==> src/rtl/divider_pkg.sv <==
// Shared definitions for the EX-stage divider: bus widths, funct codes,
// FSM state encodings and a small conditional-negate helper.
package divider_pkg;

  localparam int DATA_BUS        = 32;
  localparam int DOUBLE_DATA_BUS = 64;
  localparam int FUNCT_BUS       = 6;

  localparam logic [FUNCT_BUS-1:0] FUNCT_MULT  = 6'b011000;
  localparam logic [FUNCT_BUS-1:0] FUNCT_MULTU = 6'b011001;
  localparam logic [FUNCT_BUS-1:0] FUNCT_DIV   = 6'b011010;
  localparam logic [FUNCT_BUS-1:0] FUNCT_DIVU  = 6'b011011;

  localparam logic [4:0] DIV_ITER_LAST = 5'd31;

  typedef enum logic [1:0] {
    DIV_IDLE = 2'd0,
    DIV_BUSY = 2'd1,
    DIV_DONE = 2'd2
  } div_state_e;

  function automatic logic [DATA_BUS-1:0] neg_if(input logic [DATA_BUS-1:0] value,
                                                 input logic              negate);
    return negate ? (~value + 32'd1) : value;
  endfunction

endpackage

==> src/rtl/divider_step.sv <==
// One radix-2 restoring iteration: shift in a dividend bit, trial-subtract
// the divisor, keep the difference when it does not go negative.
module divider_step
  import divider_pkg::*;
(
  input  logic [DATA_BUS:0]   rem,
  input  logic                dividend_bit,
  input  logic [DATA_BUS-1:0] divisor,
  output logic [DATA_BUS:0]   rem_next,
  output logic                q_bit
);

  logic [DATA_BUS+1:0] shifted;
  logic [DATA_BUS+1:0] diff;

  // Partial remainder stays below the divisor, so the shifted value fits in
  // 33 bits; one extra bit carries the borrow of the trial subtraction.
  always_comb begin
    shifted  = {rem, dividend_bit};
    diff     = shifted - {2'b00, divisor};
    q_bit    = ~diff[DATA_BUS+1];
    rem_next = q_bit ? diff[DATA_BUS:0] : shifted[DATA_BUS:0];
  end

endmodule

==> src/rtl/divider.sv <==
// Multi-cycle signed/unsigned 32-bit restoring divider producing
// {remainder, quotient} in HI/LO packing; one quotient bit per clock.
module divider
  import divider_pkg::*;
(
  input  logic                       clk,
  input  logic                       rst,
  input  logic                       start,
  input  logic                       annul,
  input  logic [FUNCT_BUS-1:0]       funct,
  input  logic [DATA_BUS-1:0]        operand_1,
  input  logic [DATA_BUS-1:0]        operand_2,
  output logic                       busy,
  output logic                       done,
  output logic [DOUBLE_DATA_BUS-1:0] result_div
);

  div_state_e                 state;
  logic [4:0]                 count;
  logic [DATA_BUS:0]          rem;
  logic [DATA_BUS-1:0]        dividend;
  logic [DATA_BUS-1:0]        divisor;
  logic                       dividend_neg;
  logic                       quotient_neg;
  logic [DOUBLE_DATA_BUS-1:0] result;

  logic [DATA_BUS:0]          step_rem;
  logic                       step_q;
  logic [DATA_BUS-1:0]        final_quot;
  logic                       is_signed;
  logic                       accept;

  divider_step u_step (
    .rem          (rem),
    .dividend_bit (dividend[DATA_BUS-1]),
    .divisor      (divisor),
    .rem_next     (step_rem),
    .q_bit        (step_q)
  );

  // Request decode and the quotient as it will stand after this iteration.
  always_comb begin
    is_signed  = (funct == FUNCT_DIV);
    accept     = start && !annul && ((funct == FUNCT_DIV) || (funct == FUNCT_DIVU));
    final_quot = {dividend[DATA_BUS-2:0], step_q};
  end

  // Divider FSM; the dividend register shifts out MSB-first while the
  // quotient bits shift into its LSB end.
  always_ff @(posedge clk) begin
    if (rst) begin
      state        <= DIV_IDLE;
      count        <= 5'd0;
      rem          <= 33'd0;
      dividend     <= 32'd0;
      divisor      <= 32'd0;
      dividend_neg <= 1'b0;
      quotient_neg <= 1'b0;
      result       <= 64'd0;
    end else begin
      case (state)
        DIV_IDLE: begin
          if (accept) begin
            dividend     <= neg_if(operand_1, is_signed && operand_1[DATA_BUS-1]);
            divisor      <= neg_if(operand_2, is_signed && operand_2[DATA_BUS-1]);
            dividend_neg <= is_signed && operand_1[DATA_BUS-1];
            quotient_neg <= is_signed && (operand_1[DATA_BUS-1] ^ operand_2[DATA_BUS-1]);
            rem          <= 33'd0;
            count        <= 5'd0;
            if (operand_2 == 32'd0) begin
              result <= {operand_1, 32'hFFFF_FFFF};
              state  <= DIV_DONE;
            end else begin
              state  <= DIV_BUSY;
            end
          end else begin
            state <= DIV_IDLE;
          end
        end
        DIV_BUSY: begin
          if (annul) begin
            state <= DIV_IDLE;
          end else begin
            rem      <= step_rem;
            dividend <= final_quot;
            count    <= count + 5'd1;
            if (count == DIV_ITER_LAST) begin
              // Remainder follows the dividend's sign, quotient the XOR of signs.
              result <= {neg_if(step_rem[DATA_BUS-1:0], dividend_neg),
                         neg_if(final_quot, quotient_neg)};
              state  <= DIV_DONE;
            end else begin
              state  <= DIV_BUSY;
            end
          end
        end
        DIV_DONE: begin
          state <= DIV_IDLE;
        end
        default: begin
          state <= DIV_IDLE;
        end
      endcase
    end
  end

  assign busy       = (state == DIV_BUSY);
  assign done       = (state == DIV_DONE);
  assign result_div = result;

endmodule

==> config.mk <==
export PLATFORM = ihp-sg13g2
export DESIGN_NAME = divider
export DESIGN_NICKNAME = d
export VERILOG_FILES = /design/src/rtl/divider_pkg.sv /design/src/rtl/divider_step.sv /design/src/rtl/divider.sv
export SDC_FILE = /design/constraint.sdc
export NUM_CORES = 1
export LEC_CHECK = 0
export ABC_CLOCK_PERIOD_IN_PS = 9300
export BUFFER_PORTS_ARGS = -buffer_cell sg13g2_buf_2
export CORE_MARGIN = 35
export CORE_UTILIZATION = 35
export DETAILED_ROUTE_END_ITERATION = 16
export SETUP_SLACK_MARGIN = 0.5
export SYNTH_ARGS = -nofsm -noshare
export SYNTH_HDL_FRONTEND = slang
export SYNTH_SLANG_ARGS = --single-unit
==> constraint.sdc <==
create_clock -name clk -period 9.3 [get_ports clk]
set_input_delay 0 -clock clk [delete_from_list [all_inputs] [get_ports clk]]
set_output_delay 0 -clock clk [all_outputs]
set_load 0.03 [all_outputs]
==> ihp-sg13g2_excerpts/config.mk <==
# Excerpt of ihp-sg13g2/config.mk
# A value set with ?= is a default, which the design's own settings replace.
export DONT_USE_CELLS += \
sg13g2_lgcp_1 \
sg13g2_sighold \
sg13g2_slgcp_1 \
sg13g2_dfrbp_2
export CORE_MARGIN ?= 17.5
export PLACE_DENSITY ?= 0.65
export MIN_ROUTING_LAYER    ?= Metal2
export MAX_ROUTING_LAYER    ?= Metal5
==> ihp-sg13g2_excerpts/tech.lef <==
# Excerpt of ihp-sg13g2/lef/sg13g2_tech.lef
LAYER Metal2
  TYPE ROUTING ;
  DIRECTION VERTICAL ;
  PITCH 0.48 ;
  WIDTH 0.20 ;
END Metal2
LAYER Metal3
  TYPE ROUTING ;
  DIRECTION HORIZONTAL ;
  PITCH 0.42 ;
  WIDTH 0.20 ;
END Metal3
LAYER Metal4
  TYPE ROUTING ;
  DIRECTION VERTICAL ;
  PITCH 0.48 ;
  WIDTH 0.20 ;
END Metal4
LAYER Metal5
  TYPE ROUTING ;
  DIRECTION HORIZONTAL ;
  PITCH 0.42 ;
  WIDTH 0.20 ;
END Metal5
# Excerpt of ihp-sg13g2/lef/sg13g2_stdcell.lef
SITE CoreSite
  CLASS CORE ;
  SIZE 0.48 BY 3.78 ;
END CoreSite
==> ihp-sg13g2_excerpts/setRC.tcl <==
# Excerpt of ihp-sg13g2/setRC.tcl
# kohm/um and pF/um, for estimates until the routed wires are extracted.
set_layer_rc -layer Metal2 -resistance 2.53519E-03 -capacitance 1.69121E-04
set_layer_rc -layer Metal3 -resistance 1.54329E-03 -capacitance 1.82832E-04
set_layer_rc -layer Metal4 -resistance 6.31424E-04 -capacitance 1.66454E-04
set_layer_rc -layer Metal5 -resistance 6.84051E-04 -capacitance 8.57431E-05
set_wire_rc -signal -resistance 2.07259E-03 -capacitance 1.73072E-04
set_wire_rc -clock -resistance 2.48603E-03 -capacitance 1.44812E-04
==> ihp-sg13g2_excerpts/cells.lib <==
/* Parts of the Liberty data used for synthesis and timing (excerpt, values as in the source). It
   holds, for a selection of cell families, the type with the most total area after synthesis (run
   1). It also covers part of the worst setup path after synthesis (run 1). Some of that path's arcs
   have their delay table, with only the index points near the path's slews and loads. Where several
   tables fit an arc's edges, the slowest sets its delay; tables that set no delay on this path are
   left out. Further tables are examples, with their first few index points only. Other cells,
   attributes and tables are omitted. */
/* ihp-sg13g2/lib/sg13g2_stdcell_typ_1p20V_25C.lib */
library (sg13g2_stdcell_typ_1p20V_25C) {
  delay_model : table_lookup;
  capacitive_load_unit (1,pf);
  leakage_power_unit : "1pW";
  time_unit : "1ns";
  voltage_unit : "1V";
  input_threshold_pct_fall : 50;
  input_threshold_pct_rise : 50;
  nom_temperature : 25;
  nom_voltage : 1.2;
  output_threshold_pct_fall : 50;
  output_threshold_pct_rise : 50;
  slew_lower_threshold_pct_fall : 20;
  slew_lower_threshold_pct_rise : 20;
  slew_upper_threshold_pct_fall : 80;
  slew_upper_threshold_pct_rise : 80;
  operating_conditions (sg13g2_stdcell_typ_1p20V_25C) {
    process : 1;
    temperature : 25;
    voltage : 1.2;
  }
  lu_table_template (TIMING_DELAY_7x7ds1) {
    variable_1 : input_net_transition;
    variable_2 : total_output_net_capacitance;
  }
  power_lut_template (passive_POWER_7x1ds1) {
    variable_1 : input_transition_time;
  }
  cell (sg13g2_a21oi_1) {
    area : 9.072;
    cell_leakage_power : 114.477;
    pin (Y) {
      direction : "output";
      function : "!((A1*A2)+B1)";
    }
    pin (A1) {
      direction : "input";
      capacitance : 0.00301392;
    }
    pin (A2) {
      direction : "input";
      capacitance : 0.00304949;
    }
    pin (B1) {
      direction : "input";
      capacitance : 0.00287829;
    }
  }
  cell (sg13g2_a221oi_1) {
    area : 14.5152;
    pin (Y) {
      direction : "output";
      function : "!((A1*A2)+(B1*B2)+C1)";
      timing () {
        related_pin : "B2";
        timing_sense : negative_unate;
        timing_type : combinational;
        when : "(A1 * !A2 * B1 * !C1)";
        cell_fall (TIMING_DELAY_7x7ds1) {
          index_1 ("0.0186, 0.0966");
          index_2 ("0.001, 0.0234");
          values ( \
            "0.0498867, 0.144557", \
            "0.0800068, 0.18212" \
          );
        }
      }
    }
    pin (A1) {
      direction : "input";
      capacitance : 0.00296655;
    }
    pin (A2) {
      direction : "input";
      capacitance : 0.00300247;
    }
    pin (B1) {
      direction : "input";
      capacitance : 0.00292453;
    }
    pin (B2) {
      direction : "input";
      capacitance : 0.00302059;
    }
    pin (C1) {
      direction : "input";
      capacitance : 0.0028559;
    }
  }
  cell (sg13g2_buf_8) {
    area : 23.5872;
    pin (X) {
      direction : "output";
      function : "A";
      timing () {
        related_pin : "A";
        timing_sense : positive_unate;
        timing_type : combinational;
        cell_rise (TIMING_DELAY_7x7ds1) {
          index_1 ("0.0186, 0.0966, 0.174");
          index_2 ("0.001, 0.1872");
          values ( \
            "0.0558704, 0.128711", \
            "0.0936785, 0.167695", \
            "0.118276, 0.194256" \
          );
        }
      }
    }
    pin (A) {
      direction : "input";
      capacitance : 0.00856578;
    }
  }
  cell (sg13g2_dfrbpq_1) {
    area : 48.9888;
    cell_leakage_power : 510.516;
    pin (Q) {
      direction : "output";
      function : "IQ";
      timing () {
        related_pin : "CLK";
        timing_sense : non_unate;
        timing_type : rising_edge;
        cell_rise (TIMING_DELAY_7x7ds1) {
          index_1 ("0.0186, 0.0966");
          index_2 ("0.001, 0.0234");
          values ( \
            "0.156312, 0.221556", \
            "0.193883, 0.259702" \
          );
        }
      }
    }
    pin (CLK) {
      direction : "input";
      capacitance : 0.00276968;
      internal_power () {
        rise_power (passive_POWER_7x1ds1) {
          index_1 ("0.0186, 0.0966, 0.174");
          values ( \
            "0.0110468, 0.0106605, 0.0106869" \
          );
        }
      }
    }
    pin (D) {
      direction : "input";
      capacitance : 0.00141962;
    }
    pin (RESET_B) {
      direction : "input";
      capacitance : 0.00508666;
    }
    ff (IQ,IQN) {
      clear : "RESET_B'";
      clocked_on : "CLK";
      next_state : "D";
    }
  }
  cell (sg13g2_mux2_2) {
    area : 19.9584;
    pin (X) {
      direction : "output";
      function : "(!S*A0)+(S*A1)";
      timing () {
        related_pin : "S";
        timing_sense : negative_unate;
        timing_type : combinational;
        when : "(A0 * !A1)";
        cell_fall (TIMING_DELAY_7x7ds1) {
          index_1 ("0.0186, 0.0966, 0.174");
          index_2 ("0.001, 0.0468, 0.078");
          values ( \
            "0.15996, 0.238554, 0.27659", \
            "0.193317, 0.272163, 0.310003", \
            "0.214624, 0.293276, 0.331283" \
          );
        }
      }
    }
    pin (A0) {
      direction : "input";
      capacitance : 0.00277208;
    }
    pin (A1) {
      direction : "input";
      capacitance : 0.00287527;
    }
    pin (S) {
      direction : "input";
      capacitance : 0.00504218;
    }
  }
  cell (sg13g2_nor2_1) {
    area : 7.2576;
    cell_leakage_power : 82.9235;
    pin (Y) {
      direction : "output";
      function : "!(A+B)";
    }
    pin (A) {
      direction : "input";
      capacitance : 0.00304068;
    }
    pin (B) {
      direction : "input";
      capacitance : 0.00291906;
    }
  }
  cell (sg13g2_nor4_2) {
    area : 21.7728;
    pin (Y) {
      direction : "output";
      function : "!(A+B+C+D)";
      timing () {
        related_pin : "C";
        timing_sense : negative_unate;
        timing_type : combinational;
        cell_rise (TIMING_DELAY_7x7ds1) {
          index_1 ("0.0186, 0.0966, 0.174");
          index_2 ("0.001, 0.0468");
          values ( \
            "0.0914896, 0.366506", \
            "0.115165, 0.392629", \
            "0.13108, 0.416917" \
          );
        }
      }
    }
    pin (A) {
      direction : "input";
      capacitance : 0.00575888;
    }
    pin (B) {
      direction : "input";
      capacitance : 0.00571716;
    }
    pin (C) {
      direction : "input";
      capacitance : 0.00567206;
    }
    pin (D) {
      direction : "input";
      capacitance : 0.00553397;
    }
  }
  cell (sg13g2_o21ai_1) {
    area : 9.072;
    pin (Y) {
      direction : "output";
      function : "!((A1+A2)*B1)";
      timing () {
        related_pin : "A2";
        timing_sense : negative_unate;
        timing_type : combinational;
        cell_rise (TIMING_DELAY_7x7ds1) {
          index_1 ("0.0186, 0.0966, 0.174");
          index_2 ("0.001, 0.0234");
          values ( \
            "0.0584838, 0.216364", \
            "0.0878974, 0.251992", \
            "0.108542, 0.286795" \
          );
        }
      }
    }
    pin (A1) {
      direction : "input";
      capacitance : 0.00337155;
    }
    pin (A2) {
      direction : "input";
      capacitance : 0.0033406;
    }
    pin (B1) {
      direction : "input";
      capacitance : 0.00320963;
    }
  }
}
## Cells and area after synthesis (run 1), for the excerpt's cell types

Cells by type:

| cell type | count | total area (um^2) |
|---|---|---|
| dfrbpq_1 | 170 | 8328.1 |
| nor2_1 | 298 | 2162.8 |
| a21oi_1 | 175 | 1587.6 |
| o21ai_1 | 141 | 1279.2 |
| a221oi_1 | 79 | 1146.7 |
| buf_8 | 32 | 754.8 |
| nor4_2 | 9 | 196.0 |
| mux2_2 | 2 | 39.9 |
| types not in the excerpt (35) | 1147 | 11209.5 |
| all cells | 2053 | 26704.5 |

## Slew, load and delay along the worst setup path after synthesis (run 1)

No wires, ideal clock.

| start of the path | value |
|---|---|
| path kind | reg2reg |
| launch clock arrival | 0.0000 ns |

Arc by arc:

| cell type | pins | transitions | slew at the input (ns) | output load (pF) | cell delay (ns) |
|---|---|---|---|---|---|
| dfrbpq_1 | CLK->Q | rise->rise | 0.0000 | 0.0087 | 0.1698 |
| buf_8 | A->X | rise->rise | 0.0467 | 0.0191 | 0.0766 |
| nor2b_2 | B_N->Y | rise->rise | 0.0244 | 0.0141 | 0.1202 |
| a221oi_1 | B2->Y | rise->fall | 0.0764 | 0.0097 | 0.1112 |
| o21ai_1 | A1->Y | fall->rise | 0.1032 | 0.0039 | 0.1175 |
| buf_4 | A->X | rise->rise | 0.0811 | 0.0145 | 0.1154 |
| nand4_1 | B->Y | rise->fall | 0.0344 | 0.0114 | 0.1600 |
| a21oi_2 | A1->Y | fall->rise | 0.1660 | 0.0087 | 0.1052 |
| buf_8 | A->X | rise->rise | 0.0742 | 0.0329 | 0.0955 |
| a22oi_1 | A2->Y | rise->fall | 0.0322 | 0.0084 | 0.0855 |
| buf_8 | A->X | fall->fall | 0.0948 | 0.0246 | 0.1078 |
| o21ai_1 | A2->Y | fall->rise | 0.0273 | 0.0087 | 0.1163 |
| buf_8 | A->X | rise->rise | 0.1220 | 0.0442 | 0.1191 |
| nand4_1 | C->Y | rise->fall | 0.0395 | 0.0036 | 0.1064 |
| buf_4 | A->X | fall->fall | 0.0811 | 0.0145 | 0.1019 |
| nor4_2 | C->Y | fall->rise | 0.0282 | 0.0123 | 0.1625 |
| nand4_1 | C->Y | rise->fall | 0.1653 | 0.0036 | 0.1423 |
| buf_4 | A->X | fall->fall | 0.0887 | 0.0168 | 0.1072 |
| nor4_2 | C->Y | fall->rise | 0.0301 | 0.0211 | 0.2160 |
| and2_1 | B->X | rise->rise | 0.2357 | 0.0087 | 0.1597 |
| buf_8 | A->X | rise->rise | 0.0531 | 0.0304 | 0.0842 |
| mux2_2 | S->X | rise->fall | 0.0301 | 0.0055 | 0.1725 |
| nor2_2 | B->Y | fall->rise | 0.0411 | 0.0057 | 0.0522 |
| nor4_2 | D->Y | rise->fall | 0.0456 | 0.0014 | 0.0324 |

| at the end point | value |
|---|---|
| arrival | 2.8372 ns |
| required time | 9.1745 ns |
| setup slack | 6.3374 ns |

==> results.cfg, run 1 <==
[clock_network]
cts_hold_buf = 81
clk_transition_reported_paths_ns = 0.03
cts_buffers = 49
clockBufferDepth = 3
tritoncts_num_sinks = 170
cts_tree = built
cts_resized = 0
root_buffer = buf_8
clk_latency_ns = 0.38
cts_setup_buffers = 0
htree_num_levels = 5

[placed_design]
dpl.cell_count = 2235
post-dp-hpwl_microns = 56400
place_congestion = 0.521
portBuffers = 139
dp_slack_ns = 5.20

[worst_setup_path]
crit_chain = nor2b_2, a221oi_1, o21ai_1, nand4_1, a21oi_2, a22oi_1, o21ai_1, nand2_1, a22oi_1, nand4_1, nor3_2, nand4_1, nor3_1, mux2_1, nor4_1
worstPathRequired_ns = 9.52
cp-start-kind = flop
critPathTopFamily = simple AND/OR/NAND/NOR gates
end_kind = flop
criticalPathCategory = flop to flop
path_buf_inv = 0
rr_worst_depth = 15
cpPeakStageDelay_ns = 0.43
worstSetupPathDepth = 15
cp_common_cell = nand4_1
arrival_ns = 4.32
slowest_stage = nand4_1
crit_fanout = 8

[routing]
wl_microns = 69400
drtIter0Drc = 1101
ant_nets = 0
drcViolationCount = 0
wl_metal3_microns = 29600
drt_pass1_iterations = 5
wl_metal2_microns = 35500
wl_metal4_microns = 4100
routed_via_density = 6.41
routedWlPerCell_microns = 29.2
num_vias = 15200

[pwr]
p_sw_mw = 0.389
p_int_mw = 1.59
powerDensity_nw_per_um2 = 65.2
switching_share_pct = 19.6
power_frac_comb_pct = 10.6
pwr-share-seq_pct = 50.2
peakVddDrop_mv = 2.80
power_leakage_nw = 2940
p_clk_share_pct = 39.2

[die]
coreArea_sq_um = 75100
die_width_microns = 346
fp.dieArea_sq_um = 120000
num_tap_cells = 0
rows = 72
die_y_microns = 346
io_pins = 140
initial_utilization_pct = 35.6

[sta]
fin_hold_ws_ns = 0.0240
report.final.slew_viol_count = 0
timing.fmax_mhz = 244
rsz0062_at_grt = no
layout_worst_path_cycle_share_pct = 44.1
setup_ws_ns = 5.20
tightest_slew_ns = 0.543
min_period_ns = 4.10
max-slew-margin-rel_pct = 78.4
hold_viol = 0
setup_viol = 0
drv_fanout = 1
finalSetupTns_ns = 0
skew_ns = 0.0141

[outcome]
status = complete, but fails checks
violations = fanout limit

[synthesis]
syn_avg_cell_area_sq_um = 13.0
synth_cells = 2053
synth_top_area_cell = dfrbpq_1
yosys_warnings = 1
synth_top_area_share_pct = 31.2
synth_ff_type = dfrbpq_1
synthesis.area_sq_um = 26700
ys_seq_elements = 170
synthDistinctLibCells = 43
ys_top_cells_by_area = dfrbpq_1, nor2_1, a21oi_1
synth-seq-area-share_pct = 31.2

[final_layout]
syn2layout_area_growth_pct = 13.8
fin_nets = 2441
stdcell_count = 2375
drive_gt1_share_pct = 9.64
num_antenna_cells = 0

[grt]
grt_pass1_wl_microns = 105000
gr-usage-all-layers_pct = 7.31
antenna_found_initial = 0
grt_max_degree = 17
grt_overflow = 0
grt_pass1_vias = 14700

[min_path]
hold_class = input port to flop
whs_path_depth = 4

[job]
max_cap_violations = 0
-- sequential cells by signal (all words and copies together) (netlist names) --
| register | cells |
|---|---|
| dividend_neg | 1 |
| count | 5 |
| dividend | 32 |
| state | 2 |
| rem | 33 |
| result_div | 64 |
| quotient_neg | 1 |
| divisor | 32 |
-- worst register-to-register path: stages (launching register included) --
cell	delay (ns)
dfrbpq_1	0.23
nor2b_2	0.17
a221oi_1	0.14
o21ai_1	0.26
nand4_1	0.28
a21oi_2	0.14
a22oi_1	0.11
o21ai_1	0.32
nand2_1	0.32
a22oi_1	0.33
nand4_1	0.42
nor3_2	0.22
nand4_1	0.43
nor3_1	0.25
mux2_1	0.21
nor4_1	0.10
-- area by class of cell --
class,instances,area (sq um)
clock buffer,49,1500
clock inverter,10,54.4
fill,4781,44700
inverter,82,452
multi-input combinational,1518,15100
sequential,170,8330
tie,170,1230
timing repair buffer,376,3720
-- kinds of logic after synthesis --
group	count (synthesis)	share of synthesized area, %
XOR/XNOR	159	8.64
multiplexers	7	0.489
AND/OR/NAND/NOR	882	29.1
other	1	0.0272
AO/OA/AOI/OAI	470	18.3
buffers and inverters	364	12.2
flip-flops	170	31.2
-- worst paths after layout --
path              slack [ns]                        start                     endpoint
setup reg to reg        5.20      divisor[0]$_SDFFE_PP0P_  result_div[60]$_SDFFE_PP0P_
hold / removal          0.02                operand_1[30]  result_div[62]$_SDFFE_PP0P_
setup / recovery        5.20      divisor[0]$_SDFFE_PP0P_  result_div[60]$_SDFFE_PP0P_
hold reg to reg         0.29  result_div[11]$_SDFFE_PP0P_  result_div[11]$_SDFFE_PP0P_
-- per-layer routing --
metal   global-route usage [%]  vias up  share of wire (%)
Metal1                       -     7539                  -
Metal3                    11.2      633                 43
Metal4                   0.193       24                5.9
Metal5                       0        -               0.25
Metal2                    18.5     7024                 51
-- metrics by stage --
stage | area [sq um] | total power [mW] | util, %
2_1_floorplan | 27900 | 1.15 | -
3_3_place_gp | 27500 | 1.18 | 36.6
3_5_place_dp | 27500 | 1.19 | 36.6
4_1_cts | 30400 | 1.98 | 40.5
5_1_grt | 30400 | 2.04 | 40.5
6_report | 30400 | 1.98 | 40.5
-- cells in the mapped netlist, types with 3 or more instances --
master,count
xnor2_1,103
nor2b_1,35
a21o_1,27
and4_1,8
nand3b_1,10
inv_2,3
nand2b_1,55
nor3_2,3
nand4_1,33
and2_1,34
a21oi_2,4
nor4_1,20
nand2_1,124
and3_1,15
buf_8,32
nor4_2,9
mux2_1,5
xor2_1,56
a221oi_1,79
buf_2,19
a21oi_1,175
nor2_1,298
a22oi_1,44
nand3_1,67
nor3_1,108
or3_1,15
dfrbpq_1,170
nor2_2,5
or2_1,20
buf_1,206
buf_4,24
inv_1,79
or4_1,8
or3_2,3
nor2b_2,6
o21ai_1,141
-- placed cells by master (no fill, tap or decap), types with 81 or more instances in the layout --
cell type,count
nor2_1,298
a21oi_1,175
dfrbpq_1,170
tiehi,170
buf_1,156
o21ai_1,141
buf_2,139
nand2_1,124
nor3_1,108
xnor2_1,103
inv_1,89
dlygate4sd3_1,81
-- power by group through the flow --
stage	Combinational (mW)	Sequential (mW)	Clock, mW
after floorplan	0.149	1.00	0
after global placement	0.180	1.00	0
after detailed placement	0.183	1.00	0
after CTS	0.206	0.994	0.784
after global routing	0.229	0.993	0.820
final	0.210	0.994	0.777
No activity file was read; power rests on OpenSTA's default activity.
==> inputs of run 2 (changes only) <==
--- a/config.mk
+++ b/config.mk
@@ -5,7 +5,8 @@
 export SDC_FILE = /design/constraint.sdc
 export NUM_CORES = 1
 export LEC_CHECK = 0
-export ABC_CLOCK_PERIOD_IN_PS = 9300
+export ABC_AREA = 1
+export ABC_CLOCK_PERIOD_IN_PS = 3700
 export BUFFER_PORTS_ARGS = -buffer_cell sg13g2_buf_2
 export CORE_MARGIN = 35
 export CORE_UTILIZATION = 35
==> constraint.sdc (replaced) <==
create_clock -name clk -period 3.7 [get_ports clk]
set_input_delay 0 -clock clk [delete_from_list [all_inputs] [get_ports clk]]
set_output_delay 0 -clock clk [all_outputs]
set_load 0.03 [all_outputs]
==> run 2 against run 1 <==
Against the previous run: the flow finishes with violations (fanout limit, setup timing); clock skew down 0.0030 ns; core utilization up 13 points; flip-flop and latch count unchanged; power rose to 2.8 times the previous value; combinational power rose to 5.6 times the previous value; critical path depth up 38; sequential power rose to 2.5 times the previous value; synthesized cell count down 16%; synthesized area down 20%; critical path type unchanged; largest power group unchanged.
==> results.cfg, run 2 <==
[outcome]
status = complete, but fails checks
violations = fanout limit, setup timing

[sta]
min_period_ns = 4.49
setup_ws_ns = -0.788
timing.fmax_mhz = 223
tightest_slew_ns = 0.505
layout_worst_path_cycle_share_pct = 121
drv_fanout = 1
setup_viol = 56
rsz0062_at_grt = yes
skew_ns = 0.0112
max-slew-margin-rel_pct = 79.9
finalSetupTns_ns = -23.55
hold_viol = 0
report.final.slew_viol_count = 0
fin_hold_ws_ns = 0.0331

[die]
io_pins = 140
rows = 64
initial_utilization_pct = 35.8
die_width_microns = 317
die_y_microns = 317
fp.dieArea_sq_um = 101000
num_tap_cells = 0
coreArea_sq_um = 59800

[final_layout]
fin_nets = 2707
drive_gt1_share_pct = 20.7
num_antenna_cells = 0
largest_reg_flops = 64
final_util_pct = 53.2
nFillCells = 3468
regArea_sq_um = 8340
multiInputGateArea_sq_um = 12100
stdcell_count = 2641
final_cell_mix = buf_1, o21ai_1, buf_2, nand2_1, a21oi_1
design_area_sq_um = 31800
syn2layout_area_growth_pct = 48.5
layout_commonest_cell = buf_1

[worst_setup_path]
worstPathRequired_ns = 3.96
r2r-start = rem[0]$_SDFFE_PP0P_
criticalPathCategory = flop to flop
r2r-end = result_div[59]$_SDFFE_PP0P_
r2r_slack_ns = -0.79
crit_fanout = 3
arrival_ns = 4.74
end_kind = flop
rr_worst_depth = 53
cp_common_cell = buf_1
slowest_stage = dfrbpq_2
cp-start-kind = flop
cpPeakStageDelay_ns = 0.19

[placed_design]
post-dp-hpwl_microns = 47700
dp_slack_ns = -0.416
dpl.cell_count = 2217
place_congestion = 0.508
placed_area_sq_um = 25500
portBuffers = 139

[routing]
routed_via_density = 5.70
drt_pass1_iterations = 5
wl_microns = 67000
drcViolationCount = 0
drtIter0Drc = 1075
routedWlPerCell_microns = 25.4
ant_nets = 0
num_vias = 15100

[synthesis]
synth_common_cells = o21ai_1, a21oi_1, nand2_1
synth.most_common_cell = o21ai_1
synthesis.area_sq_um = 21400
ys_seq_elements = 170
synth_ff_type = dfrbpq_1
ys_top_cells_by_area = dfrbpq_1, o21ai_1, a21oi_1
yosys_warnings = 1
synth_top_area_share_pct = 38.9
synth_top_area_cell = dfrbpq_1
syn_avg_cell_area_sq_um = 12.5
synth-seq-area-share_pct = 38.9
synthDistinctLibCells = 34
synth_cells = 1719

[grt]
grt_overflow = 0
grt_max_degree = 17
grt_pass1_vias = 13600
gr-usage-all-layers_pct = 7.80
antenna_found_initial = 0
grt_pass1_wl_microns = 93500

[clock_network]
root_buffer = buf_8
tritoncts_num_sinks = 170
clockBufferDepth = 3
htree_num_levels = 5
cts_buffers = 49
clk_latency_ns = 0.38
cts_tree = built
clk_transition_reported_paths_ns = 0.03

[pwr]
power_leakage_nw = 1940
peakVddDrop_mv = 3.92
powerDensity_nw_per_um2 = 177
power_mw = 5.64

[job]
max_cap_violations = 0

[min_path]
hold_class = input port to flop
hp-start = operand_2[3]
whs_path_depth = 7
whs_endpoint = divisor[5]$_SDFFE_PP0P_
## run 2: cell count changes in the layout (fill, tap and decap cells not counted), moves of 43 or more
cell / delta
a22oi_1: -43
nor3_1: -96
buf_2: +71
inv_1: +78
nand2_2: +73
nor2_2: +52
nand2_1: +63
o21ai_1: +118
nor2_1: -144
a21oi_2: +49
a221oi_1: -69
buf_1: +300
xnor2_1: -57
## run 2: worst max-delay path, delay by kind of cell (launching register included)
kind	cells	cell delay, ns
xor gates and xnor gates	1	0.08
buffers and inverters	30	2.23
DFF	1	0.19
AOI/OAI and AO/OA	4	0.32
and+or+nand+nor	18	1.55
## run 2: cell type report
| type | count | share of cell area [%] |
|---|---|---|
| clock buffers | 49 | 4.73 |
| clock inverters | 10 | 0.171 |
| inverters | 192 | 3.56 |
| multi-input cells | 1262 | 38.0 |
| flip-flops and latches | 170 | 26.2 |
| tie cells | 170 | 3.88 |
| repair buffers | 788 | 23.5 |
## run 2: cells by family (layout without fill, tap and decap cells)
group	count (synthesis)	count (layout)	synth area share (%)
buf+inv	286	1039	8.33
xor+xnor	66	66	4.47
flops	170	170	38.9
mux	1	1	0.0847
compound gates	518	518	22.4
other cells	1	170	0.0339
simple gates	677	677	25.8
## run 2: power by group
part | internal [mW] | switching (mW)
sequential | 2.50 | 0.00625
combinational | 0.591 | 0.585
clock | 1.29 | 0.668
## run 2: what timing repair did
item | CTS | global route
setup buffers | 113 | 162
pin swaps | 21 | 110
endpoints found under the setup margin | 79 | 110
hold endpoints to repair | 81 | 0
gates resized for setup | 52 | 252
hold buffers | 90 | 0
## run 2: how the worst max path moves through the flow
| stage | startpoint | end | cells after the start |
|---|---|---|---|
| finish | rem[0]$_SDFFE_PP0P_ | result_div[59]$_SDFFE_PP0P_ | 53 |
| global route | rem[0]$_SDFFE_PP0P_ | result_div[59]$_SDFFE_PP0P_ | 53 |
| CTS | rem[0]$_SDFFE_PP0P_ | result_div[31]$_SDFFE_PP0P_ | 48 |
| detailed placement | operand_2[1] | result_div[10]$_SDFFE_PP0P_ | 37 |
| global placement | operand_2[1] | result_div[47]$_SDFFE_PP0P_ | 36 |
| floorplan | dividend[31]$_SDFFE_PP0P_ | result_div[59]$_SDFFE_PP0P_ | 46 |
## run 2: per-layer routing
metal | track usage, % | wire length [microns]
Metal2 | 19.9 | 34900
Metal3 | 11.7 | 26100
Metal4 | 0.467 | 5900
Metal5 | 0 | 70
==> inputs of run 3 (changes only) <==
--- a/config.mk
+++ b/config.mk
@@ -6,7 +6,7 @@
 export NUM_CORES = 1
 export LEC_CHECK = 0
 export ABC_AREA = 1
-export ABC_CLOCK_PERIOD_IN_PS = 3700
+export ABC_CLOCK_PERIOD_IN_PS = 5300
 export BUFFER_PORTS_ARGS = -buffer_cell sg13g2_buf_2
 export CORE_MARGIN = 35
 export CORE_UTILIZATION = 35
==> constraint.sdc (replaced) <==
create_clock -name clk -period 5.3 [get_ports clk]
set_input_delay 0 -clock clk [delete_from_list [all_inputs] [get_ports clk]]
set_output_delay 0 -clock clk [all_outputs]
set_load 0.03 [all_outputs]
==> run 3 against run 2 <==
Against the previous run: the run ends with fanout limit unresolved; power down 37%; final cell count fell by 14%; critical endpoint is now result_div[53]$_SDFFE_PP0P_; non-clock buffer count fell by 374; hold slack improved by 0.023 ns; setup slack gained 1.6 ns; largest power group unchanged; clock skew is 0.0040 ns lower; core utilization down 6.7 points; first-iteration DRC count fell by 37%; maximum frequency is 0.67% lower.
==> results.cfg, run 3 (same netlist as run 2, synthesis figures left out) <==
[worst_setup_path]
arrival_ns = 4.77
r2r-end = result_div[53]$_SDFFE_PP0P_
crit_fanout = 7
cp_common_cell = buf_1
worstPathRequired_ns = 5.56
rr_worst_depth = 55
r2r-start = dividend[31]$_SDFFE_PP0P_
end_kind = flop
path_buf_inv = 31
r2r_slack_ns = 0.78
critPathTopFamily = buffers and inverters
cpPeakStageDelay_ns = 0.21
slowest_stage = dfrbpq_1
worstSetupPathDepth = 55
cp-start-kind = flop
criticalPathCategory = flop to flop

[routing]
drtIter0Drc = 682
drt_pass1_iterations = 5
drcViolationCount = 0
wl_microns = 58100
ant_nets = 0
num_vias = 13000
routedWlPerCell_microns = 25.6
routed_via_density = 5.75

[sta]
min_period_ns = 4.52
max-slew-margin-rel_pct = 83.3
tightest_slew_ns = 0.420
drv_fanout = 1
setup_viol = 0
layout_worst_path_cycle_share_pct = 85.3
timing.fmax_mhz = 221
setup_ws_ns = 0.782
hold_viol = 0
rsz0062_at_grt = no
skew_ns = 0.00722
report.final.slew_viol_count = 0
finalSetupTns_ns = 0
fin_hold_ws_ns = 0.0562

[grt]
antenna_found_initial = 0
grt_pass1_vias = 12600
grt_max_degree = 17
grt_pass1_wl_microns = 86500
gr-usage-all-layers_pct = 7.26
grt_overflow = 0

[clock_network]
cts_tree = built
htree_num_levels = 5
cts_buffers = 49
root_buffer = buf_8
clk_latency_ns = 0.38
tritoncts_num_sinks = 170
clk_transition_reported_paths_ns = 0.03
clockBufferDepth = 3

[min_path]
whs_path_depth = 5
hold_class = input port to flop
hp-start = start
whs_endpoint = dividend_neg$_SDFFE_PP0P_

[die]
die_y_microns = 317
die_width_microns = 317
coreArea_sq_um = 59800
rows = 64
fp.dieArea_sq_um = 101000
num_tap_cells = 0
initial_utilization_pct = 35.8
io_pins = 140

[final_layout]
syn2layout_area_growth_pct = 29.7
stdcell_count = 2267
fin_nets = 2333
drive_gt1_share_pct = 11.0
num_antenna_cells = 0
largest_reg_flops = 64
layout_commonest_cell = o21ai_1
final_cell_mix = o21ai_1, a21oi_1, nand2_1, nor2_1, inv_1

[pwr]
power_mw = 3.58
peakVddDrop_mv = 3.60
power_leakage_nw = 2120
powerDensity_nw_per_um2 = 129

[job]
max_cap_violations = 0

[outcome]
status = complete, but fails checks
violations = fanout limit

[placed_design]
portBuffers = 139
dpl.cell_count = 2053
place_congestion = 0.515
dp_slack_ns = 0.656
post-dp-hpwl_microns = 46000
## run 3: repair_timing
item,CTS,global route
hold buffers,111,0
endpoints found under the hold margin,77,0
resized for setup,0,13
setup buffers,0,44
setup endpoints to repair,0,58
## run 3: worst max path at each step
| stage | slack [ns] | startpoint | endpoint |
|---|---|---|---|
| floorplan | 1.62 | dividend[31]$_SDFFE_PP0P_ | result_div[59]$_SDFFE_PP0P_ |
| global placement | 0.87 | dividend[31]$_SDFFE_PP0P_ | result_div[59]$_SDFFE_PP0P_ |
| detailed placement | 0.66 | dividend[31]$_SDFFE_PP0P_ | result_div[59]$_SDFFE_PP0P_ |
| CTS | 0.63 | dividend[31]$_SDFFE_PP0P_ | result_div[59]$_SDFFE_PP0P_ |
| global route | 0.40 | dividend[31]$_SDFFE_PP0P_ | result_div[52]$_SDFFE_PP0P_ |
| finish | 0.78 | dividend[31]$_SDFFE_PP0P_ | result_div[53]$_SDFFE_PP0P_ |
## run 3: metal layers
layer   up-vias  routed length [microns]  GRT usage, %  share of wire, %
Metal2     5917                    30400          18.2                52
Metal4        4                     2760         0.141               4.8
Metal3      423                    24900          11.4                43
Metal1     6681                        -             -                 -
Metal5        -                        6             0             0.010
## run 3: cell type report
| class | count | area (sq um) |
|---|---|---|
| inverters | 192 | 1060 |
| fillers | 3755 | 32000 |
| repair buffers | 414 | 4290 |
| multi-input cells | 1262 | 11300 |
| flip-flops and latches | 170 | 8330 |
| tie cells | 170 | 1230 |
| clock buffers | 49 | 1500 |
| clock inverters | 10 | 54.4 |
## run 3: worst min-delay path: cells and delay by family
kind	cells	cell delay, ns
simple gates	2	0.09
buf+inv	2	0.20
compound gates	1	0.09
## run 3: where the power goes
part | switching [mW] | total [mW] | internal [mW]
Combinational | 0.281 | 0.471 | 0.190
Sequential | 0.00435 | 1.75 | 1.75
Clock | 0.451 | 1.36 | 0.902
Total | 0.736 | 3.58 | 2.84
## run 3: per-stage QoR
| step | util, % | instance area (sq um) |
|---|---|---|
| 2_1_floorplan | - | 22700 |
| 3_3_place_gp | 40.2 | 24100 |
| 3_5_place_dp | 40.2 | 24100 |
| 4_1_cts | 45.9 | 27400 |
| 5_1_grt | 46.5 | 27800 |
| 6_report | 46.5 | 27800 |
